### src/rtl/pcm2pdm_modulator_pkg.sv
// Shared playback definitions for the PCM-to-PDM modulator: default widths,
// the offset-binary constant and a bundled configuration record.
package pcm2pdm_modulator_pkg;

  localparam int SAMPLE_WIDTH  = 16;
  localparam int DIVISOR_WIDTH = 7;

  // Flips the sign bit so a signed sample becomes an unsigned ones-density target
  localparam logic [15:0] PCM_OFFSET = 16'h8000;

  typedef struct packed {
    logic [DIVISOR_WIDTH-1:0] divisor;
    logic [DIVISOR_WIDTH-1:0] rate;
    logic [3:0]               attenuation;
  } pdm_cfg_t;

endpackage

### src/rtl/pcm2pdm_modulator_pdm_clock_generator.sv
// PDM clock divider; tick marks the cycle whose closing edge drives pdm_clk low.
module pdm_clock_generator #(
  parameter int DIVISOR_WIDTH = 7
) (
  input  logic                     clk_i,
  input  logic                     rst_i,
  input  logic                     en_i,
  input  logic [DIVISOR_WIDTH-1:0] divisor_i,
  output logic                     pdm_clk_o,
  output logic                     tick_o
);

  logic [DIVISOR_WIDTH-1:0] count;
  logic                     wrap;

  // Using >= lets a freshly lowered divisor force a toggle on the next cycle
  assign wrap   = count >= divisor_i;
  assign tick_o = en_i && wrap && pdm_clk_o;

  always_ff @(posedge clk_i or posedge rst_i) begin
    if (rst_i) begin
      count     <= '0;
      pdm_clk_o <= 1'b0;
    end else if (!en_i) begin
      count     <= '0;
      pdm_clk_o <= 1'b0;
    end else if (wrap) begin
      count     <= '0;
      pdm_clk_o <= ~pdm_clk_o;
    end else begin
      count <= count + DIVISOR_WIDTH'(1);
    end
  end

endmodule

### src/rtl/pcm2pdm_modulator.sv
// First-order sigma-delta PCM to PDM modulator with a one-entry sample buffer
// and an underrun flag raised when a sample boundary finds nothing to play.
module pcm2pdm_modulator #(
  parameter int SAMPLE_WIDTH  = pcm2pdm_modulator_pkg::SAMPLE_WIDTH,
  parameter int DIVISOR_WIDTH = pcm2pdm_modulator_pkg::DIVISOR_WIDTH
) (
  input  logic                     clk_i,
  input  logic                     rst_i,
  input  logic                     clk_en_i,
  input  logic [DIVISOR_WIDTH-1:0] clock_divisor_i,
  input  logic [DIVISOR_WIDTH-1:0] oversample_rate_i,
  input  logic [3:0]               attenuation_i,
  input  logic [SAMPLE_WIDTH-1:0]  pcm_sample_i,
  input  logic                     pcm_valid_i,
  output logic                     pcm_ready_o,
  output logic                     pdm_clk_o,
  output logic                     pdm_data_o,
  output logic                     underrun_o
);
  import pcm2pdm_modulator_pkg::*;

  pdm_cfg_t                        cfg;
  logic                            tick;
  logic                            boundary;
  logic                            starved;
  logic                            buf_valid;
  logic signed [SAMPLE_WIDTH-1:0]  buf_data;
  logic signed [SAMPLE_WIDTH-1:0]  current;
  logic signed [SAMPLE_WIDTH-1:0]  load_sample;
  logic signed [SAMPLE_WIDTH-1:0]  active;
  logic [DIVISOR_WIDTH-1:0]        bit_cnt;
  logic [DIVISOR_WIDTH-1:0]        last_bit;
  logic [15:0]                     acc;
  logic [15:0]                     u;
  logic [16:0]                     sum;

  assign cfg = '{divisor: clock_divisor_i, rate: oversample_rate_i,
                 attenuation: attenuation_i};

  pdm_clock_generator #(.DIVISOR_WIDTH(DIVISOR_WIDTH)) u_clock_generator (
    .clk_i     (clk_i),
    .rst_i     (rst_i),
    .en_i      (clk_en_i),
    .divisor_i (cfg.divisor),
    .pdm_clk_o (pdm_clk_o),
    .tick_o    (tick)
  );

  assign pcm_ready_o = !buf_valid;
  assign last_bit    = (cfg.rate == '0) ? '0 : cfg.rate - DIVISOR_WIDTH'(1);
  assign boundary    = tick && (bit_cnt == '0);
  assign starved     = !buf_valid && !pcm_valid_i;

  // A boundary tick plays the freshly loaded sample, not the previous one
  always_comb begin
    load_sample = '0;
    if (buf_valid)        load_sample = buf_data;
    else if (pcm_valid_i) load_sample = pcm_sample_i;
    active = boundary ? load_sample : current;
    u      = 16'(active >>> cfg.attenuation) ^ PCM_OFFSET;
    sum    = {1'b0, acc} + {1'b0, u};
  end

  always_ff @(posedge clk_i or posedge rst_i) begin
    if (rst_i) begin
      buf_valid  <= 1'b0;
      buf_data   <= '0;
      current    <= '0;
      bit_cnt    <= '0;
      acc        <= '0;
      pdm_data_o <= 1'b0;
      underrun_o <= 1'b0;
    end else begin
      underrun_o <= 1'b0;
      if (!clk_en_i) begin
        current    <= '0;
        bit_cnt    <= '0;
        acc        <= '0;
        pdm_data_o <= 1'b0;
      end else if (tick) begin
        current    <= active;
        acc        <= sum[15:0];
        pdm_data_o <= sum[16];
        bit_cnt    <= (bit_cnt >= last_bit) ? '0 : bit_cnt + DIVISOR_WIDTH'(1);
        if (boundary && starved) underrun_o <= 1'b1;
      end
      // A boundary that bypasses the empty buffer consumes the offered sample itself
      if (boundary && buf_valid) begin
        buf_valid <= 1'b0;
      end else if (pcm_valid_i && !buf_valid && !boundary) begin
        buf_valid <= 1'b1;
        buf_data  <= pcm_sample_i;
      end
    end
  end

endmodule

### config.mk
export PLATFORM = ihp-sg13g2
export DESIGN_NAME = pcm2pdm_modulator
export DESIGN_NICKNAME = d
export VERILOG_FILES = /design/src/rtl/pcm2pdm_modulator_pkg.sv /design/src/rtl/pcm2pdm_modulator_pdm_clock_generator.sv /design/src/rtl/pcm2pdm_modulator.sv
export SDC_FILE = /design/constraint.sdc
export NUM_CORES = 1
export LEC_CHECK = 0
export ABC_AREA = 1
export BUFFER_PORTS_ARGS = -buffer_cell sg13g2_buf_2
export CORE_MARGIN = 35
export CORE_UTILIZATION = 30
export CTS_CLUSTER_DIAMETER = 120
export DETAILED_ROUTE_END_ITERATION = 8
export GPL_TIMING_DRIVEN = 0
export PLACE_DENSITY = 0.55
export REMOVE_ABC_BUFFERS = 1
export SLEW_MARGIN = 20
export SYNTH_ARGS = -nofsm -noshare
export SYNTH_HDL_FRONTEND = slang
export SYNTH_SLANG_ARGS = --single-unit
### constraint.sdc
create_clock -name clk_i -period 6.23 [get_ports clk_i]
set_input_delay 0.9345 -clock clk_i [delete_from_list [all_inputs] [get_ports clk_i]]
set_output_delay 0.9345 -clock clk_i [all_outputs]
set_load 0.01 [all_outputs]
Word-level counts from Yosys, hierarchy flattened. Cells that the tools add are included.

Reductions and logical operators: 15. Shift operators: 1. Bitwise logic cells: 3. Magnitude comparators: 2. Multiplexer cells: 22. Add/sub/neg operators: 4. Equality and inequality tests: 2.

Operators by type and width (count): $mux W16 (7); $mux W7 (6); $add A16 B16 Y17 (1); $sshr A16 B4 Y16 (1); $add A7 B1 Y7 const B (2); $ge A7 B7 Y1 (2); $logic_not A7 Y1 (2); $mux W1 (9); $logic_and A1 B1 Y1 (8); $sub A7 B1 Y7 const B (1); $ne A2 B1 Y1 const B (2); $logic_not A1 Y1 (3); $not A1 Y1 (3); $reduce_and A2 Y1 (1); $reduce_bool A2 Y1 (1).

Register bits after elaboration: 66.

Longest topological paths before layout. Gate-level depths: netlist (run 1).

Depth after elaboration: 10. Mapped depth: 41. Depth with buffers taken out: 40.

By module. A second synthesis (run 1) with hierarchy kept.

Cells, all modules: 645. Area total of the unflattened synthesis: 8380.5 µm².

By module, submodules not included: pcm2pdm_modulator (instances 1, cells each 583, area an instance 7504.3 µm², seq. area each 2841.4 µm²); pdm_clock_generator (instances 1, cells each 62, area an instance 876.2 µm², seq. area each 391.9 µm²).

Least setup slack after synthesis (run 1). OpenSTA, ideal clock, no wires.

Path kind: input to register. From: input port clk_en_i. To: register acc[15]. Path slack: 2848 ps. Library setup time: 120 ps. Buffers on the path: 3. Cell stages on the path: 34. Arrival time: 3262 ps. Cells stage by stage: buf_8 nand3_1 nor4_1 nand3_1 buf_4 nor2_2 buf_8 nand2_2 nand3_1 nand3_1 nand2_1 nand2_2 nand3_1 nand3_1 o21ai_1 nand2_2 nand2_2 nand2_2 nand2_2 nand2_2 nand3_1 nand3_1 nand2_2 nand2_2 nand2_2 nand2_2 nand2_2 nand2_2 nand2_2 nand3_1 nand2_2 nand2_1 nand3_1 nand2_1.

Word-level cells in the longest chain between the ends: 9.

RTL lines: from (decl) (RTL line pcm2pdm_modulator.sv:9) `input logic clk_en_i,`; $logic_and A1 B1 Y1 (2 in a row) (RTL line pcm2pdm_modulator_pdm_clock_generator.sv:18) `assign tick_o = en_i && wrap && pdm_clk_o;`; $logic_and A1 B1 Y1 (RTL line pcm2pdm_modulator.sv:51) `assign boundary = tick && (bit_cnt == '0);`; $mux W16 (RTL line pcm2pdm_modulator.sv:59) `active = boundary ? load_sample : current;`; $sshr A16 B4 Y16 (RTL line pcm2pdm_modulator.sv:60) `u = 16'(active >>> cfg.attenuation) ^ PCM_OFFSET;`; $not A1 Y1 (no source line); $add A16 B16 Y17 (RTL line pcm2pdm_modulator.sv:61) `sum = {1'b0, acc} + {1'b0, u};`; $mux W16 (RTL line pcm2pdm_modulator.sv:80) `end else if (tick) begin`; $mux W16 (RTL line pcm2pdm_modulator.sv:75) `if (!clk_en_i) begin`; to (signal assigned) (RTL line pcm2pdm_modulator.sv:82) `acc <= sum[15:0];`; to (decl) (RTL line pcm2pdm_modulator.sv:33) `logic [15:0] acc;`.

Several ways; a longest one is shown, not always the timed one. The select of a mux whose other input is x is not followed. A chain may end at the register's enable or synchronous reset.

Final worst setup path (run 1). Same ends and word-level chain as after synthesis.

==> impl_metrics.tcl, run 1 <==
set metrics [dict create \
    grt_pass1_vias 4477 \
    vias 4321 \
    maxSlewHeadroom_pct 87.88 \
    cts_tree "built" \
    crit_path_end_kind "register" \
    synth_ff_type "dfrbpq_1" \
    drt-metal2-wl_mm 9.785 \
    wl_per_cell_um 24.49 \
    antenna_found_initial 0 \
    worstHoldPathType "register to register" \
    synthCells 629 \
    port_buffers 41 \
    ir_worst_vdd_mv 2.452 \
    die_h_um 234.0 \
    setup_viol 0 \
    start_util_pct 31.06 \
    cp.arrival_ps 4800 \
    drive_above_1_share_pct 13.67 \
    n_antenna_cell 0 \
    drc 0 \
    layout_min_cycle_time_ps 4621 \
    synth_cell_types 28 \
    fmax_mhz 216.4 \
    tap_cells 0 \
    powerDensity_mw_per_mm2 130.1 \
    skew_ps 6.492 \
    worst_path_max_delay_cell "nand3_1" \
    cts.clk_slew.worst_paths_ps 30 \
    period_share_pct 74.17 \
    grt_use_metal4_pct 0.03898 \
    fanout_violations 1 \
    layout.nets 750 \
    metal3_length_mm 7.442 \
    hold_violations 0 \
    htreeDepth 4 \
    rsz0062_at_grt "false" \
    cts.path.max_buffers 2 \
    nFillCells 1730 \
    yosys_warnings 1 \
    cts_root_buffer "buf_8" \
    pin_count 42 \
    top_usage_layer "Metal2" \
    worst_pin_slew_ps 303.8 \
    ys_seq_area_share_pct 40.06 \
    critPathKind "input pin to register" \
    outcome "finished, violations left" \
    holdBufCountCts 0 \
    ys_seq_elements 66 \
    fp-row-count 42 \
    gp_congestion 0.4699 \
    crit_path_frequent_cell "nand2_2" \
    via_per_inst 5.968 \
    grt-ovfl-total 0 \
    max_stage_delay_ps 330 \
    p_leak_nw 1078 \
    clock_sinks 66 \
    cp_max_fo 8 \
    reg2reg_slack_ps 2090 \
    grt_pass1_wl_mm 28.35 \
    core_area_mm2 0.02599 \
    hpwl_mm 14.23 \
    violations "max-fanout violations" \
    cts_resized 0 \
    die_x_um 234.0 \
    totalWireLength_mm 17.73 \
    clock_latency_ps 300 \
    cts_made_buffers 17 \
    post-cts-setup-buffer-count 0 \
    crit_required_ps 6400 \
    setup-tns-final_ps 0 \
    drt_iter0_drc 184 \
    grtUsagemetal2_pct 11.06 \
    wl_metal4_um 500 \
    cp-start-kind "input pin" \
    grt_max_degree 17 \
    use_metal3_pct 6.940 \
    final_util_pct 36.09 \
    die_area_mm2 0.05476 \
    drtAntennaViolNets 0 \
    track_usage_pct 4.408 \
    dr.pass1.iters 5 \
    area_growth_pct 16.21 \
    syn_area_mm2 0.008070 \
    avgSynthCellArea_um2 12.83 \
    max_cap_violations 0 \
    slew_viol_final 0 \
]
-- worst max-delay path, delay by kind of cell --
kind / cells / cell delay [ps]
AOI/OAI and AO/OA: 2 / 310
buffers and inverters: 5 / 960
and+or+nand+nor: 29 / 2570
-- metal layers --
metal | vias to the layer above | part of all wire (%)
Metal1 | 2293 | -
Metal2 | 1937 | 55
Metal3 | 91 | 42
Metal4 | 0 | 2.8
Metal5 | - | 0
-- flip-flops by register name, indices dropped and copies added (netlist names) --
| signal | cells |
|---|---|
| underrun_o | 1 |
| bit_cnt | 7 |
| u_clock_generator.pdm_clk_o | 1 |
| current | 16 |
| buf_valid | 1 |
| buf_data | 16 |
| acc | 16 |
| pdm_data_o | 1 |
| u_clock_generator.count | 7 |
-- cell usage after synthesis (8+ instances only) --
library cell | n | area share (%)
mux2_1 | 11 | 2.5
nand2_1 | 113 | 10
dfrbpq_1 | 66 | 40
inv_1 | 67 | 4.5
and2_1 | 10 | 1.1
o21ai_1 | 41 | 4.6
nand3_1 | 94 | 11
nand2_2 | 31 | 4.2
nor3_1 | 21 | 2.4
nand2b_1 | 9 | 1.0
nor2_1 | 49 | 4.4
buf_1 | 11 | 0.99
a22oi_1 | 8 | 1.1
buf_2 | 9 | 1.0
a21oi_1 | 40 | 4.5
nor2b_1 | 13 | 1.5
-- metrics by stage --
step                worst slack (ps)  cells  instance area [um^2]  power (mW)  hold WS [ps]
floorplan                       2178    606                  7847      0.6369         247.4
global placement                1004    647                  8219      0.6633         255.6
detailed placement              1274    693                  8553      0.6685         269.8
CTS                             1575    724                  9379       1.229         287.7
global route                    1199    724                  9379       1.258         300.8
finish                          1609    724                  9379       1.220         280.3
-- logic make-up (layout without fill, tap and decap cells) --
logic type,Yosys count,count (layout),synth area share (%)
AND/OR/NAND/NOR,353,353,37.05
multiplexers,11,11,2.473
AO/OA/AOI/OAI,94,94,10.97
XOR/XNOR,8,8,1.439
buffers and inverters,97,192,8.004
flip-flops,66,66,40.06
-- where the power goes --
group          switching, mW  total [mW]  internal, mW
clock                  0.165       0.557         0.390
combinational         0.0482      0.0767        0.0285
sequential           0.00514       0.587         0.582
-- worst paths after layout --
path / start / end / depth (start not counted)
setup / recovery: clk_en_i / acc[15]$_DFFE_PP0P_ / 36
hold / removal: buf_valid$_DFFE_PP0P_ / underrun_o$_DFF_PP0_ / 1
setup reg to reg: bit_cnt[1]$_DFFE_PP0P_ / acc[15]$_DFFE_PP0P_ / 36
hold reg to reg: buf_valid$_DFFE_PP0P_ / underrun_o$_DFF_PP0_ / 1
max in group asynchronous: rst_i / buf_data[11]$_DFFE_PP0P_ / 6
min in group asynchronous: rst_i / acc[1]$_DFFE_PP0P_ / 3
-- area by class of cell --
cell class / count / area [um^2] / share of cell area (%)
Clock buffer: 17 / 749.3 / 7.990
Clock inverter: 14 / 76.20 / 0.8125
Inverter: 74 / 422.8 / 4.508
Multi-Input combinational cell: 466 / 4191 / 44.69
Sequential cell: 66 / 3233 / 34.47
Timing Repair Buffer: 87 / 705.8 / 7.526
-- cell usage in the layout, fill, tap and decap left out --
| master | synthesis | layout |
|---|---|---|
| a21o_1 | 5 | 5 |
| a21oi_1 | 40 | 40 |
| a22oi_1 | 8 | 8 |
| and2_1 | 10 | 10 |
| buf_1 | 11 | 46 |
| buf_16 | 0 | 16 |
| buf_2 | 9 | 41 |
| buf_8 | 2 | 1 |
| dfrbpq_1 | 66 | 66 |
| inv_1 | 67 | 81 |
| inv_2 | 5 | 5 |
| inv_4 | 2 | 2 |
| mux2_1 | 11 | 11 |
| nand2_1 | 113 | 113 |
| nand2_2 | 31 | 31 |
| nand2b_1 | 9 | 9 |
| nand3_1 | 94 | 94 |
| nand3b_1 | 2 | 2 |
| nand4_1 | 6 | 6 |
| nor2_1 | 49 | 49 |
| nor2_2 | 3 | 3 |
| nor2b_1 | 13 | 13 |
| nor3_1 | 21 | 21 |
| nor4_1 | 1 | 1 |
| o21ai_1 | 41 | 41 |
| or2_1 | 1 | 1 |
| xnor2_1 | 7 | 7 |
| xor2_1 | 1 | 1 |
Power figures use the tool's default switching activity.
==> run 2, diff against run 1 <==
PLACE_DENSITY = 0.57   (was 0.55)
clock period = 3.76 ns   (was 6.23 ns; I/O delays follow)
==> run 2 against run 1 <==
First-iteration DRC count is 14% lower. Final area rose by 2.1%. Sequential power is 66% higher. Clock-buffer cell count is the same. Combinational power up 69%. The flow still finishes with violations (max-fanout violations). Die area did not move. Global-route usage barely moved. Via count up 0.60%. Clock power rose by 65%. Critical endpoint unchanged. Largest cell class unchanged.
==> impl_metrics.tcl, run 2 (synthesis gave the netlist of run 1 again) <==
set metrics [dict create \
    antenna_found_initial 0 \
    fp-row-count 42 \
    tap_cells 0 \
    pin_count 42 \
    hpwl_mm 14.20 \
    die_area_mm2 0.05476 \
    die_h_um 234.0 \
    critPathKind "input pin to register" \
    n_antenna_cell 0 \
    nFillCells 1717 \
    ir_worst_vdd_mv 8.418 \
    layout.nets 764 \
    r2r_end "acc[15]$_DFFE_PP0P_" \
    cts_root_buffer "buf_8" \
    skew_ps 6.390 \
    reg2reg_slack_ps 440 \
    cp_max_fo 8 \
    drtAntennaViolNets 0 \
    grt-ovfl-total 0 \
    worstHoldPathType "register to register" \
    cts_made_buffers 17 \
    hold_violations 0 \
    multiInputGateArea_mm2 0.004209 \
    layout_min_cycle_time_ps 3424 \
    final_common_cell "nand2_1" \
    area_growth_pct 18.59 \
    grt_pass1_vias 4366 \
    reg2reg_from "bit_cnt[1]$_DFFE_PP0P_" \
    hold_path_startpoint "buf_valid$_DFFE_PP0P_" \
    outcome "finished, violations left" \
    worst_pin_slew_ps 252.0 \
    die_x_um 234.0 \
    cts.clk_slew.worst_paths_ps 30 \
    drc 0 \
    via_per_inst 5.890 \
    p_leak_nw 1072 \
    top_regs "acc (16), buf_data (16), current (16)" \
    violations "max-fanout violations" \
    cp-start-kind "input pin" \
    wl_per_cell_um 24.08 \
    crit_path_end_kind "register" \
    port_buffers 41 \
    max_stage_delay_ps 190 \
    r2r_cells 36 \
    totalWireLength_mm 17.77 \
    setup_viol 0 \
    grt_max_degree 17 \
    slew_viol_final 0 \
    track_usage_pct 4.392 \
    gp_congestion 0.4633 \
    path_buf_inv 5 \
    cts.path.max_buffers 2 \
    final_cells 738 \
    cp_top_family "simple AND/OR/NAND/NOR gates" \
    start_util_pct 31.06 \
    grt_pass1_wl_mm 28.18 \
    crit_required_ps 3930 \
    critical_path_depth 36 \
    cp.arrival_ps 3590 \
    regArea_mm2 0.003233 \
    drive_above_1_share_pct 14.50 \
    clock_sinks 66 \
    drt_iter0_drc 159 \
    htreeDepth 4 \
    whs_path_depth 1 \
    period_share_pct 91.07 \
    crit_path_frequent_cell "nand2_2" \
    dr.pass1.iters 4 \
    fanout_violations 1 \
    worst_path_max_delay_cell "o21ai_1" \
    core_area_mm2 0.02599 \
    fmax_mhz 292.0 \
    vias 4347 \
    holdPathEnd "underrun_o$_DFF_PP0_" \
    layout_common_cells "nand2_1 (112), nand3_1 (94), inv_1 (81), dfrbpq_1 (66), buf_1 (55)" \
    powerDensity_mw_per_mm2 211.3 \
    dp.cells 693 \
    maxSlewHeadroom_pct 89.95 \
    clock_latency_ps 290 \
    setup-tns-final_ps 0 \
    cts_tree "built" \
    max_cap_violations 0 \
]
run 2: cell count changes in the layout (fill, tap and decap cells not counted), sizes merged:
cell	previous run	this run
buf	104	118
run 2: worst max path at each step:
stage	start	endpoint	slack [ps]
after global placement	clk_en_i	acc[15]$_DFFE_PP0P_	-1070
final	clk_en_i	acc[15]$_DFFE_PP0P_	340
after detailed placement	clk_en_i	acc[15]$_DFFE_PP0P_	-720
after global routing	clock_divisor_i[1]	acc[15]$_DFFE_PP0P_	-10
after CTS	clk_en_i	acc[15]$_DFFE_PP0P_	40
after floorplan	clock_divisor_i[2]	acc[15]$_DFFE_PP0P_	80
run 2: layer usage:
layer	routed length (um)	vias to the layer above	global-route usage [%]
Metal5	0	-	0
Metal4	406	0	0
Metal3	7361	67	6.603
Metal2	10000	1957	11.45
Metal1	-	2323	-
run 2: per-stage QoR:
| stage | cell area (um^2) | hold slack [ps] | total power [mW] | util (%) | setup slack (ps) |
|---|---|---|---|---|---|
| after floorplan | 7847 | 247.4 | 1.055 | - | 78.23 |
| after global placement | 8219 | 256.0 | 1.099 | 31.63 | -1069 |
| after detailed placement | 8553 | 263.2 | 1.108 | 32.91 | -719.6 |
| after CTS | 9419 | 271.6 | 2.033 | 36.24 | 40.66 |
| after global routing | 9571 | 285.5 | 2.083 | 36.83 | -13.06 |
| final | 9571 | 273.5 | 2.022 | 36.83 | 335.7 |
run 2: layout make-up:
cell class	count	area share, %
Clock buffer	17	7.829
Clock inverter	14	0.7962
Inverter	74	4.417
Multi-Input combinational cell	466	43.98
Sequential cell	66	33.78
Timing Repair Buffer	101	9.194
run 2: report_power, final:
part	switching (mW)	internal (mW)
Combinational	0.0815	0.0483
Clock	0.272	0.647
Sequential	0.00882	0.964
run 2: what timing repair did:
| action | 4_1_cts | 5_1_grt |
|---|---|---|
| setup endpoints to repair | 8 | 8 |
| setup buffers | 2 | 13 |
| hold buffers | 0 | 0 |
| pin swaps | 2 | 8 |
| gates resized for setup | 6 | 9 |
| gates cloned | 0 | 0 |
==> run 3, diff against run 2 <==
CTS_BUF_LIST = sg13g2_buf_4 sg13g2_buf_8   (was unset)
==> run 3 against run 2 <==
The run still ends with max-fanout violations unresolved. Die area unchanged. Clock power down 39%. Sequential power about the same. Worst setup slack worse by 5.2 ps. Core utilization down 1.0 points. First-iteration DRC count down 11%. Combinational power about the same. Highest routed layer unchanged.
==> impl_metrics.tcl, run 3 (synthesis gave the netlist of run 1 again) <==
set metrics [dict create \
    fanout_violations 1 \
    dp.cells 693 \
    reg2reg_from "u_clock_generator.count[1]$_DFF_PP0_" \
    r2r_end "acc[15]$_DFFE_PP0P_" \
    drive_above_1_share_pct 15.28 \
    pin_count 42 \
    skew_ps 3.449 \
    via_per_inst 5.966 \
    clock_sinks 66 \
    layout_min_cycle_time_ps 3429 \
    start_util_pct 31.06 \
    grt_pass1_vias 4382 \
    p_leak_nw 1078 \
    total_power_mw 1.664 \
    dr.pass1.iters 5 \
    use_metal3_pct 6.628 \
    fmax_mhz 291.6 \
    cts_made_buffers 17 \
    crit_path_end_kind "register" \
    hpwl_mm 14.20 \
    cp_max_fo 8 \
    cts.path.max_buffers 2 \
    whs_path_depth 1 \
    grt_use_metal4_pct 0 \
    port_buffers 41 \
    cts_tree "built" \
    crit_required_ps 3860 \
    reg2reg_slack_ps 500 \
    powerDensity_mw_per_mm2 178.7 \
    critPathKind "input pin to register" \
    outcome "finished, violations left" \
    tap_cells 0 \
    totalWireLength_mm 17.79 \
    layout.nets 772 \
    grt_pass1_wl_mm 28.04 \
    layout_common_cells "nand2_1 (109), nand3_1 (94), inv_1 (81), dfrbpq_1 (66), buf_1 (61)" \
    critPathLaunch "clock_divisor_i[1]" \
    slew_viol_final 0 \
    cp_top_family "simple AND/OR/NAND/NOR gates" \
    hold_path_startpoint "buf_valid$_DFFE_PP0P_" \
    cp-start-kind "input pin" \
    nFillCells 1741 \
    period_share_pct 91.21 \
    fp-row-count 42 \
    crit_path_frequent_cell "nand2_2" \
    max_stage_delay_ps 160 \
    cts.clk_slew.worst_paths_ps 30 \
    area_growth_pct 15.36 \
    worst_path_max_delay_cell "o21ai_1" \
    regArea_mm2 0.003233 \
    drc 0 \
    die_area_mm2 0.05476 \
    die_x_um 234.0 \
    grt-ovfl-total 0 \
    vias 4451 \
    grt_max_degree 17 \
    setup_viol 0 \
    drt_iter0_drc 142 \
    final_common_cell "nand2_1" \
    n_antenna_cell 0 \
    die_h_um 234.0 \
    top_usage_layer "Metal2" \
    final_cells 746 \
    core_area_mm2 0.02599 \
    clock_latency_ps 230 \
    track_usage_pct 4.370 \
    drtAntennaViolNets 0 \
    multiInputGateArea_mm2 0.004229 \
    wl_per_cell_um 23.85 \
    maxSlewHeadroom_pct 89.76 \
    cp.arrival_ps 3530 \
    top_regs "acc (16), buf_data (16), current (16)" \
    antenna_found_initial 0 \
    gp_congestion 0.4633 \
    hold_violations 0 \
    violations "max-fanout violations" \
    cts_root_buffer "buf_8" \
    max_cap_violations 0 \
    grtUsagemetal2_pct 11.32 \
    ir_worst_vdd_mv 4.485 \
    path_buf_inv 6 \
    htreeDepth 4 \
    worstHoldPathType "register to register" \
    r2r_cells 42 \
    worst_pin_slew_ps 256.6 \
    holdPathEnd "underrun_o$_DFF_PP0_" \
]
-- run 3: worst max path at each step --
stage | to | depth (start not counted) | slack, ps
global route | acc[15]$_DFFE_PP0P_ | 41 | -10
CTS | acc[15]$_DFFE_PP0P_ | 37 | 50
finish | acc[15]$_DFFE_PP0P_ | 42 | 330
global placement | acc[15]$_DFFE_PP0P_ | 32 | -1070
detailed placement | acc[15]$_DFFE_PP0P_ | 36 | -720
floorplan | acc[15]$_DFFE_PP0P_ | 36 | 80
-- run 3: what timing repair did --
action                     4_1_cts  5_1_grt
pin swaps                        3       11
setup buffers                    3       19
hold buffers                     0        0
gates resized for setup          6       16
setup endpoints to repair       10        8
-- run 3: final cells by class --
| class | count | share of cell area [%] |
|---|---|---|
| sequential | 66 | 34.73 |
| inverter | 74 | 4.541 |
| multi-input combinational | 466 | 45.43 |
| clock inverter | 14 | 0.8186 |
| timing repair buffer | 109 | 10.17 |
| clock buffer | 17 | 4.307 |
-- run 3: power by group --
group          switching, mW  internal, mW  total, mW
Clock                  0.221         0.340      0.561
Combinational         0.0813        0.0489      0.130
Sequential           0.00875         0.963      0.972
-- run 3: through the flow --
step / setup WS, ps / utilization, % / setup TNS [ps] / cell area (um^2) / hold WS, ps
floorplan: 78.23 / - / 0 / 7847 / 247.4
global placement: -1069 / 31.63 / -10480 / 8219 / 256.0
detailed placement: -719.6 / 32.91 / -5041 / 8553 / 263.2
CTS: 54.10 / 34.93 / 0 / 9077 / 272.0
global route: -12.61 / 35.83 / -12.61 / 9310 / 285.3
finish: 330.5 / 35.83 / 0 / 9310 / 271.4
-- run 3: layer usage --
metal   share of wire [%]  routed length, um  up-vias
Metal1                  -                  -     2346
Metal2                 56              10010     2028
Metal3                 42               7401       77
Metal4                2.1                382        0
Metal5                  0                  0        -
